===== src/rtl/kbd_pkg.sv =====
// Shared types and constants for the PS/2 keyboard receiver.
// Frame FSM states, scan-code prefixes and key-word bit positions.
package kbd_pkg;

    typedef enum logic [1:0] {
        IDLE   = 2'd0,
        DATA   = 2'd1,
        PARITY = 2'd2,
        STOP   = 2'd3
    } kbd_state_e;

    localparam logic [7:0] SC_BREAK = 8'hF0;
    localparam logic [7:0] SC_EXT   = 8'hE0;

    localparam int unsigned VALID_BIT = 15;
    localparam int unsigned OVR_BIT   = 14;
    localparam int unsigned EXT_BIT   = 9;
    localparam int unsigned BRK_BIT   = 8;

endpackage


===== src/rtl/ps2_sync_filter.sv =====
// Two-flop synchroniser, run-length glitch filter and falling-edge strobe
// for one asynchronous PS/2 line; everything resets to the idle-high level.
module ps2_sync_filter #(
    parameter int unsigned FILTER_LEN = 8
) (
    input  logic clk,
    input  logic rst,
    input  logic in_i,
    output logic level_o,
    output logic fall_o
);

    localparam int unsigned CNT_W = $clog2(FILTER_LEN + 1);

    logic             s1_q, s2_q;
    logic             filt_q, filt_d;
    logic [CNT_W-1:0] cnt_q, cnt_d;
    logic             fall_q, fall_d;

    // The filtered level flips only once FILTER_LEN consecutive samples disagree with it.
    always_comb begin
        filt_d = filt_q;
        cnt_d  = '0;
        if (s2_q != filt_q) begin
            if (cnt_q == CNT_W'(FILTER_LEN - 1)) begin
                filt_d = s2_q;
            end else begin
                cnt_d = cnt_q + 1'b1;
            end
        end
        fall_d = filt_q & ~filt_d;
    end

    always_ff @(posedge clk or posedge rst) begin
        if (rst) begin
            s1_q   <= 1'b1;
            s2_q   <= 1'b1;
            filt_q <= 1'b1;
            cnt_q  <= '0;
            fall_q <= 1'b0;
        end else begin
            s1_q   <= in_i;
            s2_q   <= s1_q;
            filt_q <= filt_d;
            cnt_q  <= cnt_d;
            fall_q <= fall_d;
        end
    end

    assign level_o = filt_q;
    assign fall_o  = fall_q;

endmodule


===== src/rtl/ps2_keyboard.sv =====
// PS/2 device-to-host frame receiver folding F0/E0 prefixes into a 16-bit
// key word {valid, overrun, 4'b0, ext, brk, code} held until acknowledged.
module ps2_keyboard
    import kbd_pkg::*;
#(
    parameter int unsigned FILTER_LEN  = 8,
    parameter int unsigned TIMEOUT_CYC = 50000
) (
    input  logic        clk,
    input  logic        reset,
    input  logic        ps2c,
    input  logic        ps2d,
    input  logic        ack,
    output logic [15:0] dout
);

    localparam int unsigned TMO_W = $clog2(TIMEOUT_CYC + 1);

    logic c_fall, c_lvl_unused;
    logic d_lvl, d_fall_unused;

    kbd_state_e       state_q, state_d;
    logic [2:0]       bitcnt_q, bitcnt_d;
    logic [7:0]       shift_q, shift_d;
    logic             par_ok_q, par_ok_d;
    logic [TMO_W-1:0] tmo_q, tmo_d;
    logic             brk_q, brk_d;
    logic             ext_q, ext_d;
    logic [15:0]      dout_q, dout_d;
    logic             frame_good;
    logic             load_word;
    logic             valid_eff;

    ps2_sync_filter #(.FILTER_LEN(FILTER_LEN)) u_clk_filt (
        .clk     (clk),
        .rst     (reset),
        .in_i    (ps2c),
        .level_o (c_lvl_unused),
        .fall_o  (c_fall)
    );

    // Data runs through the same filter so it stays aligned with the clock strobe.
    ps2_sync_filter #(.FILTER_LEN(FILTER_LEN)) u_dat_filt (
        .clk     (clk),
        .rst     (reset),
        .in_i    (ps2d),
        .level_o (d_lvl),
        .fall_o  (d_fall_unused)
    );

    always_comb begin
        state_d    = state_q;
        bitcnt_d   = bitcnt_q;
        shift_d    = shift_q;
        par_ok_d   = par_ok_q;
        frame_good = 1'b0;
        tmo_d      = '0;

        case (state_q)
            IDLE: begin
                if (c_fall && !d_lvl) begin
                    state_d  = DATA;
                    bitcnt_d = '0;
                end
            end
            DATA: begin
                if (c_fall) begin
                    shift_d  = {d_lvl, shift_q[7:1]};
                    bitcnt_d = bitcnt_q + 3'd1;
                    if (bitcnt_q == 3'd7) begin
                        state_d = PARITY;
                    end
                end
            end
            PARITY: begin
                if (c_fall) begin
                    par_ok_d = ^{shift_q, d_lvl};
                    state_d  = STOP;
                end
            end
            STOP: begin
                if (c_fall) begin
                    frame_good = d_lvl & par_ok_q;
                    state_d    = IDLE;
                end
            end
            default: state_d = IDLE;
        endcase

        if (state_q != IDLE && !c_fall) begin
            if (tmo_q == TMO_W'(TIMEOUT_CYC - 1)) begin
                state_d = IDLE;
            end else begin
                tmo_d = tmo_q + 1'b1;
            end
        end
    end

    assign load_word = frame_good && (shift_q != SC_BREAK) && (shift_q != SC_EXT);
    // An ack coinciding with a new word means the old word was consumed: no overrun.
    assign valid_eff = dout_q[VALID_BIT] & ~ack;

    always_comb begin
        brk_d  = brk_q;
        ext_d  = ext_q;
        dout_d = dout_q;
        if (frame_good && shift_q == SC_BREAK) begin
            brk_d = 1'b1;
        end
        if (frame_good && shift_q == SC_EXT) begin
            ext_d = 1'b1;
        end
        if (load_word) begin
            dout_d            = '0;
            dout_d[VALID_BIT] = 1'b1;
            dout_d[OVR_BIT]   = valid_eff;
            dout_d[EXT_BIT]   = ext_q;
            dout_d[BRK_BIT]   = brk_q;
            dout_d[7:0]       = shift_q;
            brk_d             = 1'b0;
            ext_d             = 1'b0;
        end else if (ack) begin
            dout_d[VALID_BIT] = 1'b0;
            dout_d[OVR_BIT]   = 1'b0;
        end
    end

    always_ff @(posedge clk or posedge reset) begin
        if (reset) begin
            state_q  <= IDLE;
            bitcnt_q <= '0;
            shift_q  <= '0;
            par_ok_q <= 1'b0;
            tmo_q    <= '0;
            brk_q    <= 1'b0;
            ext_q    <= 1'b0;
            dout_q   <= '0;
        end else begin
            state_q  <= state_d;
            bitcnt_q <= bitcnt_d;
            shift_q  <= shift_d;
            par_ok_q <= par_ok_d;
            tmo_q    <= tmo_d;
            brk_q    <= brk_d;
            ext_q    <= ext_d;
            dout_q   <= dout_d;
        end
    end

    assign dout = dout_q;

endmodule


===== config.mk =====
export PLATFORM = asap7
export DESIGN_NAME = ps2_keyboard
export DESIGN_NICKNAME = d
export VERILOG_FILES = /design/src/rtl/kbd_pkg.sv /design/src/rtl/ps2_sync_filter.sv /design/src/rtl/ps2_keyboard.sv
export SDC_FILE = /design/constraint.sdc
export NUM_CORES = 1
export LEC_CHECK = 0
export BUFFER_PORTS_ARGS = -buffer_cell BUFx4_ASAP7_75t_R
export CORE_AREA = 1 1 9.4 9.6
export CORNER = BC
export DETAILED_ROUTE_END_ITERATION = 10
export DIE_AREA = 0 0 10.4 10.6
export PLACE_DENSITY = 0.81
export SYNTH_ARGS = -nofsm -noshare
export SYNTH_HDL_FRONTEND = slang
export SYNTH_SLANG_ARGS = --single-unit

===== constraint.sdc =====
# times in ps, capacitances in fF
create_clock -name clk -period 250 [get_ports clk]
set_input_delay 12.5 -clock clk [delete_from_list [all_inputs] [get_ports clk]]
set_output_delay 12.5 -clock clk [all_outputs]
set_load 0.5 [all_outputs]

==> impl_metrics.sql, run 1 <==
INSERT INTO impl_metrics (metric_group, metric, value, unit) VALUES
('power_and_ir_drop', 'cell_internal_pwr', '0.000420', 'W'),
('worst_setup_path', 'endpoint_kind', 'register', ''),
('timing', 'final_critical_path_share_of_the_clock_period', '0.803', ''),
('placed_design', 'place_hpwl', '443', 'µm'),
('timing', 'timing_max_transition_violations_final', '0', ''),
('clocking', 'cts_tree', 'built', ''),
('clocking', 'clk-insertion-delay-late', '44', 'ps'),
('worst_setup_path', 'worst-setup-path-type', 'register to register', ''),
('power_and_ir_drop', 'worst_voltage_drop_across_the_vdd_grid', '3.19', 'mV'),
('worst_setup_path', 'crit_path_max_fanout', '20', ''),
('layout', 'combined_area_of_the_multi_input_logic_cells', '16.5', 'µm²'),
('timing', 'period_minus_slack', '201', 'ps'),
('layout', 'most_used_cells_in_the_layout_excluding_fill_and_tap_cells', 'DFFASRHQNx1_ASAP7_75t_R, TIEHIx1_ASAP7_75t_R, INVx1_ASAP7_75t_R', ''),
('clocking', 'cts_setup_buffers', '0', ''),
('worst_setup_path', 'crit_path_top_delay_cell', 'DFFASRHQNx1_ASAP7_75t_R', ''),
('min_path', 'worst_hold_path_type', 'primary input to asynchronous set/reset pin', ''),
('worst_setup_path', 'timing.critical_path.cells', 'OR4x1, NOR2x2, AND2x2, OA21x2', ''),
('synthesis', 'part_of_the_yosys_area_used_for_sequential_elements', '0.545', ''),
('clocking', 'htreeDepth', '3', ''),
('power_and_ir_drop', 'p_total', '0.000615', 'W'),
('worst_setup_path', 'worstReg2RegEnd', 'dout[8]$_DFFE_PP0P_', ''),
('floorplanning', 'fp-row-count', '31', ''),
('floorplanning', 'floorplan.core_area', '70.1', 'µm²'),
('global_routing', 'groute.layer.m4.usage', '0.0200', ''),
('worst_setup_path', 'timing.critical_path.required', '279', 'ps'),
('clocking', 'clock-root-buffer', 'BUFx2_ASAP7_75t_R', ''),
('floorplanning', 'die-area', '110', 'µm²'),
('synthesis', 'synth_cells', '256', ''),
('power_and_ir_drop', 'pwr-share-seq', '0.425', ''),
('worst_setup_path', 'critPathCapture', 'dout[8]$_DFFE_PP0P_', ''),
('layout', 'antenna-diode-count', '0', ''),
('layout', 'seqCellArea', '22.4', 'µm²'),
('placed_design', 'io_buffers', '16', ''),
('worst_setup_path', 'critical-path-max-stage-delay', '60', 'ps'),
('power_and_ir_drop', 'power-per-cell-area', '12600', 'mW/mm²'),
('status', 'outcome', 'completed', ''),
('synthesis', 'postSynthRegisterBits', '59', ''),
('drt', 'wl_m4', '37', 'µm'),
('global_routing', 'global_route.overflow_total', '0', ''),
('drt', 'drt_drc_violations_left', '0', ''),
('flow_run', 'max_cap_viol_count', '0', ''),
('timing', 'worst_slew_pin_slew', '149', 'ps'),
('timing', 'setup_total_negative_slack', '0', 'ps'),
('power_and_ir_drop', 'power.static_leakage', '23.0', 'nW'),
('global_routing', 'grt_start_max_net_pins', '23', ''),
('timing', 'finalSetupViolations', '0', ''),
('clocking', 'clk_path_buf_depth', '2', ''),
('power_and_ir_drop', 'combinationalPowerShare', '0.180', ''),
('drt', 'm3RoutedLength', '307', 'µm'),
('worst_setup_path', 'worst_r2r_startpoint', 'u_clk_filt.fall_o$_DFF_PP0_', ''),
('global_routing', 'grt_pass1_wl', '1.01', 'mm'),
('timing', 'timing.slew.headroom', '0.535', ''),
('layout', 'areaGrowthSynthToFinish', '19.1', '%'),
('worst_setup_path', 'cp-start-kind', 'register', ''),
('synthesis', 'synth_area_leader_cell', 'DFFASRHQNx1_ASAP7_75t_R', ''),
('power_and_ir_drop', 'clkPwrFrac', '0.395', ''),
('global_routing', 'grt.m2_usage', '0.154', ''),
('floorplanning', 'die_x', '10.4', 'µm'),
('power_and_ir_drop', 'power.share.switching', '0.316', ''),
('global_routing', 'grt_usage', '0.0717', ''),
('drt', 'route.antenna.remaining_nets', '0', ''),
('power_and_ir_drop', 'power_switching', '0.000194', 'W'),
('global_routing', 'grt_use_m3', '0.144', ''),
('drt', 'drt-vias-per-instance', '5.95', ''),
('drt', 'totalWireLength', '596', 'µm'),
('layout', 'fill_count', '364', ''),
('timing', 'finalHoldViolCount', '0', ''),
('layout', 'fraction_of_layout_cells_with_a_size_suffix_above_1', '0.295', ''),
('timing', 'fin_skew', '3.88', 'ps'),
('global_routing', 'layer_with_the_highest_usage_after_global_routing', 'M2', ''),
('synthesis', 'synth_top_cells_by_area', 'DFFASRHQNx1_ASAP7_75t_R, NAND2x1_ASAP7_75t_R, XOR2x2_ASAP7_75t_R', '');
power groups by stage:
stage / Sequential (W) / Clock, W / Combinational (W)
6_report: 0.000261 / 0.000243 / 0.000110
5_1_grt: 0.000263 / 0.000256 / 0.000116
4_1_cts: 0.000261 / 0.000246 / 0.000110
3_5_place_dp: 0.000268 / 0 / 0.000107
3_3_place_gp: 0.000268 / 0 / 0.000105
2_1_floorplan: 0.000265 / 0 / 0.0000972
cells by family (layout without fill, tap and decap cells):
family,count (synthesis),after routing,share of synthesized area
other,2,63,0.00213
xor gates and xnor gates,18,18,0.0710
and+or+nand+nor,95,95,0.212
buffers and inverters,38,73,0.0515
DFF,59,59,0.545
AOI/OAI and AO/OA,44,44,0.119
worst max-delay path: cells and delay by family (launching register included):
family | cells | cell delay (ps)
compound gates | 1 | 25
simple gates | 3 | 99
flops | 1 | 60
sequential cells by signal, summed over array words and instances, names as in the netlist:
signal / count
u_clk_filt.fall_o: 1
bitcnt_q: 3
dout: 12
u_dat_filt.level_o: 1
tmo_q: 16
u_dat_filt.s2_q: 1
u_clk_filt.level_o: 1
shift_q: 8
brk_q: 1
u_dat_filt.cnt_q: 4
u_clk_filt.s2_q: 1
par_ok_q: 1
state_q: 2
u_clk_filt.cnt_q: 4
ext_q: 1
u_clk_filt.s1_q: 1
u_dat_filt.s1_q: 1
what timing repair did:
item / CTS / global route
hold endpoints to repair: 4 / 0
gates resized for setup: 0 / 0
hold buffers: 9 / 0
through the flow:
stage / hold slack [ps] / std cells / util / worst slack (ps) / area, µm²
final: 1.82 / 414 / 0.698 / 49.1 / 48.9
after global routing: 3.38 / 414 / 0.698 / 45.5 / 48.9
after CTS: 3.26 / 414 / 0.698 / 50.0 / 48.9
after detailed placement: 18.8 / 390 / 0.668 / 53.4 / 46.8
after global placement: 18.8 / 390 / 0.668 / 55.3 / 46.8
after floorplan: 2.53 / 317 / - / 59.6 / 43.7
worst min path at each step:
stage                     startpoint                        end  slack, ps  cells after the start
after floorplan                 ps2c  u_clk_filt.s1_q$_DFF_PP1_          3                      0
after global placement          ps2d  u_dat_filt.s1_q$_DFF_PP1_         19                      1
after detailed placement        ps2c  u_clk_filt.s1_q$_DFF_PP1_         19                      1
after CTS                      reset         tmo_q[4]$_DFF_PP0_          3                      2
after global routing           reset         tmo_q[4]$_DFF_PP0_          3                      2
final                          reset         tmo_q[4]$_DFF_PP0_          2                      2
area by class of cell:
class | instances | area share
tie cells | 63 | 0.0563
repair buffers | 32 | 0.0593
multi-input cells | 157 | 0.337
inverters | 26 | 0.0232
flip-flops and latches | 59 | 0.457
clock buffers | 14 | 0.0283
clock inverters | 1 | 0.00149
well taps | 62 | 0.0369
per-layer routing:
| layer | vias up | share of wire |
|---|---|---|
| M3 | 104 | 0.52 |
| M2 | 1386 | 0.39 |
| M6 | 0 | 0 |
| M1 | 951 | - |
| M5 | 0 | 0.034 |
| M4 | 22 | 0.062 |
| M7 | - | 0 |
synthesized netlist by cell type:
cell type and instances:
BUFx3_ASAP7_75t_R 2, DFFASRHQNx1_ASAP7_75t_R 59, BUFx2_ASAP7_75t_R 9, OR2x2_ASAP7_75t_R 5
AND2x4_ASAP7_75t_R 1, XNOR2x1_ASAP7_75t_R 2, TIEHIx1_ASAP7_75t_R 1, AND4x1_ASAP7_75t_R 3
TIELOx1_ASAP7_75t_R 1, AOI22x1_ASAP7_75t_R 1, OA211x2_ASAP7_75t_R 1, AND3x1_ASAP7_75t_R 18
INVx1_ASAP7_75t_R 26, BUFx6f_ASAP7_75t_R 1, NOR2x1_ASAP7_75t_R 6, OA21x2_ASAP7_75t_R 15
OAI22x1_ASAP7_75t_R 1, AO21x1_ASAP7_75t_R 3, OR5x1_ASAP7_75t_R 2, AND5x1_ASAP7_75t_R 1
AOI21x1_ASAP7_75t_R 12, OAI21x1_ASAP7_75t_R 11, XNOR2x2_ASAP7_75t_R 6, NOR2x2_ASAP7_75t_R 1
NAND2x1_ASAP7_75t_R 22, OR4x1_ASAP7_75t_R 5, OR3x1_ASAP7_75t_R 12, NOR3x1_ASAP7_75t_R 1
XOR2x2_ASAP7_75t_R 10, AND2x2_ASAP7_75t_R 18
Power figures use the tool's default switching activity.
==> inputs of run 2 (changes only) <==
--- a/config.mk
+++ b/config.mk
@@ -6,11 +6,11 @@
 export NUM_CORES = 1
 export LEC_CHECK = 0
 export BUFFER_PORTS_ARGS = -buffer_cell BUFx4_ASAP7_75t_R
-export CORE_AREA = 1 1 9.4 9.6
+export CORE_AREA = 1 1 9.9 10.1
 export CORNER = BC
 export DETAILED_ROUTE_END_ITERATION = 10
-export DIE_AREA = 0 0 10.4 10.6
-export PLACE_DENSITY = 0.81
+export DIE_AREA = 0 0 10.9 11.1
+export PLACE_DENSITY = 0.76
 export SYNTH_ARGS = -nofsm -noshare
 export SYNTH_HDL_FRONTEND = slang
 export SYNTH_SLANG_ARGS = --single-unit
==> constraint.sdc (replaced) <==
# times in ps, capacitances in fF
create_clock -name clk -period 170 [get_ports clk]
set_input_delay 8.5 -clock clk [delete_from_list [all_inputs] [get_ports clk]]
set_output_delay 8.5 -clock clk [all_outputs]
set_load 0.5 [all_outputs]
==> impl_metrics.sql, run 2 (same netlist as run 1, synthesis figures left out) <==
INSERT INTO impl_metrics (metric_group, metric, value, unit) VALUES
('timing', 'setup_total_negative_slack', '-40.2', 'ps'),
('timing', 'finalHoldViolCount', '0', ''),
('placed_design', 'place_hpwl', '474', 'µm'),
('layout', 'antenna-diode-count', '0', ''),
('clocking', 'clock-sinks', '59', ''),
('drt', 'route.antenna.remaining_nets', '0', ''),
('timing', 'fmax', '5.57', 'GHz'),
('layout', 'areaGrowthSynthToFinish', '32.5', '%'),
('worst_setup_path', 'cp-start-kind', 'register', ''),
('timing', 'timing.slew.headroom', '0.687', ''),
('layout', 'seqCellArea', '22.4', 'µm²'),
('status', 'violations', 'negative setup slack', ''),
('clocking', 'clk_pin_slew', '24', 'ps'),
('timing', 'worst_slew_pin_slew', '100', 'ps'),
('worst_setup_path', 'timing.critical_path.required', '201', 'ps'),
('clocking', 'htreeDepth', '3', ''),
('worst_setup_path', 'worstPathArrival', '211', 'ps'),
('global_routing', 'grt_pass1_wl', '1.12', 'mm'),
('timing', 'timing_max_transition_violations_final', '0', ''),
('power_and_ir_drop', 'worst_voltage_drop_across_the_vdd_grid', '4.75', 'mV'),
('status', 'outcome', 'finished with violations', ''),
('drt', 'totalWireLength', '679', 'µm'),
('floorplanning', 'initial_core_utilization', '0.521', ''),
('global_routing', 'grt_usage', '0.0712', ''),
('layout', 'post-route-cell-area', '54.4', 'µm²'),
('timing', 'grt_setup_unrepaired', 'yes', ''),
('drt', 'avgRoutedWirePerCell', '1.45', 'µm'),
('placed_design', 'dpl-instance-area', '50.0', 'µm²'),
('placed_design', 'dpl.cell_count', '427', ''),
('timing', 'final_critical_path_share_of_the_clock_period', '1.06', ''),
('power_and_ir_drop', 'p_total', '0.000995', 'W'),
('layout', 'registers.top_by_ff_count', 'tmo_q', ''),
('timing', 'hold_ws', '5.56', 'ps'),
('drt', 'num_vias', '2721', ''),
('timing', 'period_minus_slack', '180', 'ps'),
('flow_run', 'max_cap_viol_count', '0', ''),
('layout', 'fill_count', '371', ''),
('clocking', 'cts_tree', 'built', ''),
('floorplanning', 'floorplan.core_area', '78.9', 'µm²'),
('layout', 'count_of_non_filler_cells_in_the_finished_layout', '469', ''),
('timing', 'timing.final.ws_setup', '-9.54', 'ps'),
('floorplanning', 'die-area', '121', 'µm²'),
('layout', 'combined_area_of_the_multi_input_logic_cells', '17.0', 'µm²'),
('placed_design', 'routabilityCongestion', '0.548', ''),
('timing', 'fin_skew', '4.00', 'ps'),
('floorplanning', 'dieHeight', '11.1', 'µm'),
('clocking', 'tritoncts.num_buffers', '9', ''),
('floorplanning', 'die_x', '10.9', 'µm'),
('worst_setup_path', 'crit_path_max_fanout', '3', ''),
('floorplanning', 'floorplan.io_pins', '21', ''),
('timing', 'finalSetupViolations', '6', ''),
('power_and_ir_drop', 'power-per-cell-area', '18300', 'mW/mm²'),
('min_path', 'worst_hold_path_type', 'primary input to register', ''),
('drt', 'drt-vias-per-instance', '5.80', ''),
('layout', 'finalNetCount', '403', ''),
('layout', 'most_used_cells_in_the_layout_excluding_fill_and_tap_cells', 'DFFASRHQNx1_ASAP7_75t_R, TIEHIx1_ASAP7_75t_R, BUFx3_ASAP7_75t_R', ''),
('drt', 'drt_drc_violations_left', '0', ''),
('floorplanning', 'fp-row-count', '33', ''),
('drt', 'drt-pass1-iter-count', '3', ''),
('drt', 'drt-initial-drc-count', '83', ''),
('global_routing', 'vias_in_the_first_global_route', '2577', ''),
('power_and_ir_drop', 'power.static_leakage', '31.4', 'nW'),
('clocking', 'clk-insertion-delay-late', '45', 'ps'),
('global_routing', 'grt_start_max_net_pins', '28', ''),
('placed_design', 'io_buffers', '16', ''),
('worst_setup_path', 'worst-setup-path-type', 'register to register', ''),
('layout', 'fraction_of_layout_cells_with_a_size_suffix_above_1', '0.395', ''),
('clocking', 'clk_path_buf_depth', '2', ''),
('layout', 'largest_register_ffs', '16', ''),
('clocking', 'clock-root-buffer', 'BUFx2_ASAP7_75t_R', ''),
('global_routing', 'global_route.overflow_total', '0', ''),
('worst_setup_path', 'endpoint_kind', 'register', '');
-- run 2: area by class of cell --
| type | instances | area share |
|---|---|---|
| repair buffers | 81 | 0.135 |
| flip-flops and latches | 59 | 0.411 |
| well taps | 66 | 0.0354 |
| inverters | 26 | 0.0212 |
| clock inverters | 2 | 0.00268 |
| multi-input cells | 158 | 0.313 |
| clock buffers | 14 | 0.0314 |
| tie cells | 63 | 0.0506 |
-- run 2: final timing paths --
kind                       cells after the start                       from                   endpoint  slack (ps)
max                                            5         tmo_q[3]$_DFF_PP0_        tmo_q[13]$_DFF_PP0_         -10
min                                            5                        ack       dout[14]$_DFFE_PP0P_           6
max reg2reg                                    5         tmo_q[3]$_DFF_PP0_        tmo_q[13]$_DFF_PP0_         -10
min reg2reg                                    1  u_dat_filt.s1_q$_DFF_PP1_  u_dat_filt.s2_q$_DFF_PP1_          32
max in group asynchronous                      5                      reset        tmo_q[14]$_DFF_PP0_          98
min in group asynchronous                      4                      reset    bitcnt_q[1]$_DFFE_PP0P_          10
-- run 2: critical path, cell delays in order, from the launching register on --
cell	delay, ps
DFFASRHQNx1_ASAP7_75t_R	46
OR5x1_ASAP7_75t_R	39
OR4x1_ASAP7_75t_R	28
BUFx3_ASAP7_75t_R	17
XOR2x2_ASAP7_75t_R	23
AND2x2_ASAP7_75t_R	14
-- run 2: per-stage QoR --
| step | util | setup WS, ps |
|---|---|---|
| floorplan | - | -19.8 |
| finish | 0.690 | -9.54 |
| detailed placement | 0.634 | -8.82 |
| CTS | 0.674 | -8.88 |
| global route | 0.690 | -13.3 |
| global placement | 0.634 | -5.78 |
-- run 2: routing by layer --
metal / share of wire / global-route usage / routed length [µm]
M2: 0.38 / 0.154 / 257
M3: 0.52 / 0.146 / 354
M4: 0.068 / 0.0174 / 46
M5: 0.032 / 0.0316 / 22
M6: 0 / 0 / 0
M7: 0 / 0 / 0
-- run 2: timing repair --
item	CTS	global route
pin swaps	12	14
cloned	0	1
setup buffers	5	7
endpoints found under the setup margin	13	20
hold buffers	12	1
resized for setup	0	5
hold endpoints to repair	26	1
-- run 2: report_power, final --
group / leakage (nW) / switching (W) / internal [W]
combinational: 23.9 / 0.0000731 / 0.0000988
sequential: 6.00 / 0.0000368 / 0.000348
clock: 1.48 / 0.000191 / 0.000247
==> inputs of run 3 (changes only) <==
--- a/config.mk
+++ b/config.mk
@@ -11,6 +11,7 @@
 export DETAILED_ROUTE_END_ITERATION = 10
 export DIE_AREA = 0 0 10.9 11.1
 export PLACE_DENSITY = 0.76
+export SETUP_SLACK_MARGIN = 20.0
 export SYNTH_ARGS = -nofsm -noshare
 export SYNTH_HDL_FRONTEND = slang
 export SYNTH_SLANG_ARGS = --single-unit
==> impl_metrics.sql, run 3 (same netlist as run 1, synthesis figures left out) <==
INSERT INTO impl_metrics (metric_group, metric, value, unit) VALUES
('min_path', 'worst_hold_path_type', 'primary input to register', ''),
('worst_setup_path', 'crit_path_max_fanout', '3', ''),
('global_routing', 'grt_start_max_net_pins', '31', ''),
('floorplanning', 'fp-row-count', '33', ''),
('floorplanning', 'floorplan.core_area', '78.9', 'µm²'),
('worst_setup_path', 'timing.critical_path.cells', 'OR5x1, OR4x1, BUFx3, XOR2x2, AND2x2', ''),
('placed_design', 'place_hpwl', '465', 'µm'),
('layout', 'post-route-cell-area', '55.4', 'µm²'),
('timing', 'setup_total_negative_slack', '-48.2', 'ps'),
('timing', 'fin_skew', '4.64', 'ps'),
('timing', 'finalSetupViolations', '10', ''),
('clocking', 'htreeDepth', '3', ''),
('clocking', 'clock-root-buffer', 'BUFx2_ASAP7_75t_R', ''),
('global_routing', 'grt_pass1_wl', '1.14', 'mm'),
('floorplanning', 'die_x', '10.9', 'µm'),
('layout', 'combined_area_of_the_multi_input_logic_cells', '17.3', 'µm²'),
('timing', 'worst_slew_pin_slew', '103', 'ps'),
('timing', 'timing.slew.headroom', '0.679', ''),
('layout', 'fraction_of_layout_cells_with_a_size_suffix_above_1', '0.412', ''),
('drt', 'route.antenna.remaining_nets', '0', ''),
('layout', 'fill_count', '366', ''),
('floorplanning', 'dieHeight', '11.1', 'µm'),
('layout', 'finalNetCount', '413', ''),
('clocking', 'cts_tree', 'built', ''),
('flow_run', 'max_cap_viol_count', '0', ''),
('layout', 'largest_register_ffs', '16', ''),
('drt', 'drt_drc_violations_left', '0', ''),
('clocking', 'clk_path_buf_depth', '2', ''),
('timing', 'final_critical_path_share_of_the_clock_period', '1.06', ''),
('worst_setup_path', 'worstPathArrival', '213', 'ps'),
('layout', 'seqCellArea', '22.4', 'µm²'),
('drt', 'avgRoutedWirePerCell', '1.42', 'µm'),
('drt', 'drt-pass1-iter-count', '4', ''),
('placed_design', 'dpl-instance-area', '50.0', 'µm²'),
('drt', 'drt-vias-per-instance', '5.70', ''),
('drt', 'totalWireLength', '681', 'µm'),
('drt', 'num_vias', '2729', ''),
('clocking', 'clock-sinks', '59', ''),
('global_routing', 'global_route.overflow_total', '0', ''),
('worst_setup_path', 'cp-start-kind', 'register', ''),
('worst_setup_path', 'timing.critical_path.required', '203', 'ps'),
('timing', 'hold_ws', '6.32', 'ps'),
('status', 'outcome', 'finished with violations', ''),
('worst_setup_path', 'worst-setup-path-type', 'register to register', ''),
('worst_setup_path', 'crit_path_top_delay_cell', 'DFFASRHQNx1_ASAP7_75t_R', ''),
('layout', 'antenna-diode-count', '0', ''),
('drt', 'drt-initial-drc-count', '49', ''),
('power_and_ir_drop', 'power-per-cell-area', '17800', 'mW/mm²'),
('layout', 'most_used_cells_in_the_layout_excluding_fill_and_tap_cells', 'DFFASRHQNx1_ASAP7_75t_R, TIEHIx1_ASAP7_75t_R, BUFx3_ASAP7_75t_R', ''),
('timing', 'finalHoldViolCount', '0', ''),
('floorplanning', 'floorplan.io_pins', '21', ''),
('floorplanning', 'die-area', '121', 'µm²'),
('layout', 'fin_util', '0.702', ''),
('layout', 'areaGrowthSynthToFinish', '34.9', '%'),
('placed_design', 'routabilityCongestion', '0.494', ''),
('power_and_ir_drop', 'power.static_leakage', '32.7', 'nW'),
('floorplanning', 'initial_core_utilization', '0.521', ''),
('global_routing', 'vias_in_the_first_global_route', '2599', ''),
('placed_design', 'io_buffers', '16', ''),
('clocking', 'tritoncts.num_buffers', '9', ''),
('power_and_ir_drop', 'worst_voltage_drop_across_the_vdd_grid', '4.59', 'mV'),
('timing', 'timing_max_transition_violations_final', '0', ''),
('timing', 'period_minus_slack', '180', 'ps'),
('timing', 'timing.final.ws_setup', '-9.85', 'ps'),
('worst_setup_path', 'critical-path-max-stage-delay', '46', 'ps'),
('clocking', 'clk_pin_slew', '25', 'ps'),
('global_routing', 'grt_usage', '0.0729', ''),
('layout', 'registers.top_by_ff_count', 'tmo_q', ''),
('status', 'violations', 'negative setup slack', ''),
('clocking', 'clk-insertion-delay-late', '46', 'ps'),
('timing', 'fmax', '5.56', 'GHz'),
('worst_setup_path', 'endpoint_kind', 'register', ''),
('timing', 'grt_setup_unrepaired', 'yes', '');
-- run 3: cell count changes in the layout (fill, tap and decap cells not counted) --
cell and change:
AND2x4_ASAP7_75t_R +2, AND3x1_ASAP7_75t_R -1, AND3x2_ASAP7_75t_R +1, BUFx3_ASAP7_75t_R +6, BUFx4f_ASAP7_75t_R -1, BUFx6f_ASAP7_75t_R +3
BUFx8_ASAP7_75t_R -2, INVx3_ASAP7_75t_R -1, INVx4_ASAP7_75t_R +2, INVx5_ASAP7_75t_R +1
-- run 3: routing by layer --
metal / track usage / up-vias / wire, µm
M1: - / 1074 / -
M2: 0.153 / 1525 / 245
M3: 0.161 / 111 / 376
M4: 0.0187 / 19 / 46
M5: 0.0209 / 0 / 12
M6: 0 / 0 / 0
M7: 0 / - / 0
-- run 3: worst paths after layout --
check                                               start                            end  slack [ps]  depth (start not counted)
worst max-delay path                   tmo_q[6]$_DFF_PP0_            tmo_q[13]$_DFF_PP0_         -10                          5
worst min-delay path                                  ack           dout[15]$_DFFE_PP0P_           6                          5
worst max register to register         tmo_q[6]$_DFF_PP0_            tmo_q[13]$_DFF_PP0_         -10                          5
worst min register to register  u_dat_filt.s1_q$_DFF_PP1_      u_dat_filt.s2_q$_DFF_PP1_          28                          1
max in group asynchronous                           reset             tmo_q[1]$_DFF_PP0_          97                          5
min in group asynchronous                           reset  u_dat_filt.cnt_q[0]$_DFF_PP0_           9                          4
-- run 3: worst max-delay path, delay by kind of cell (launching register included) --
kind | cells | cell delay, ps
xor+xnor | 1 | 23
flops | 1 | 46
buf+inv | 1 | 17
simple gates | 3 | 82
-- run 3: metrics by stage --
stage / worst slack (ps) / cells / total power (W)
floorplan: -19.8 / 317 / 0.000535
global placement: -5.68 / 428 / 0.000556
detailed placement: -8.79 / 428 / 0.000560
CTS: -9.41 / 469 / 0.000984
global route: -12.8 / 479 / 0.00102
finish: -9.85 / 479 / 0.000986
-- run 3: where the power goes --
| part | leakage, nW | internal, W | switching (W) |
|---|---|---|---|
| clock | 1.34 | 0.000204 | 0.000210 |
| combinational | 25.4 | 0.000109 | 0.0000765 |
| sequential | 6.00 | 0.000348 | 0.0000372 |
| total | 32.7 | 0.000662 | 0.000324 |
-- run 3: timing repair --
| action | CTS | global route |
|---|---|---|
| setup endpoints to repair | 29 | 41 |
| gates resized for setup | 9 | 4 |
| cloned | 3 | 0 |
| hold buffers | 11 | 2 |
| pin swaps | 14 | 17 |
| setup buffers | 11 | 8 |
| endpoints found under the hold margin | 25 | 2 |
-- run 3: cell type report --
class | count | share of cell area
Clock inverter | 4 | 0.00631
Inverter | 26 | 0.0208
Tie cell | 63 | 0.0497
Timing Repair Buffer | 89 | 0.148
Sequential cell | 59 | 0.404
Multi-Input combinational cell | 160 | 0.313
Tap cell | 66 | 0.0347
Clock buffer | 12 | 0.0245
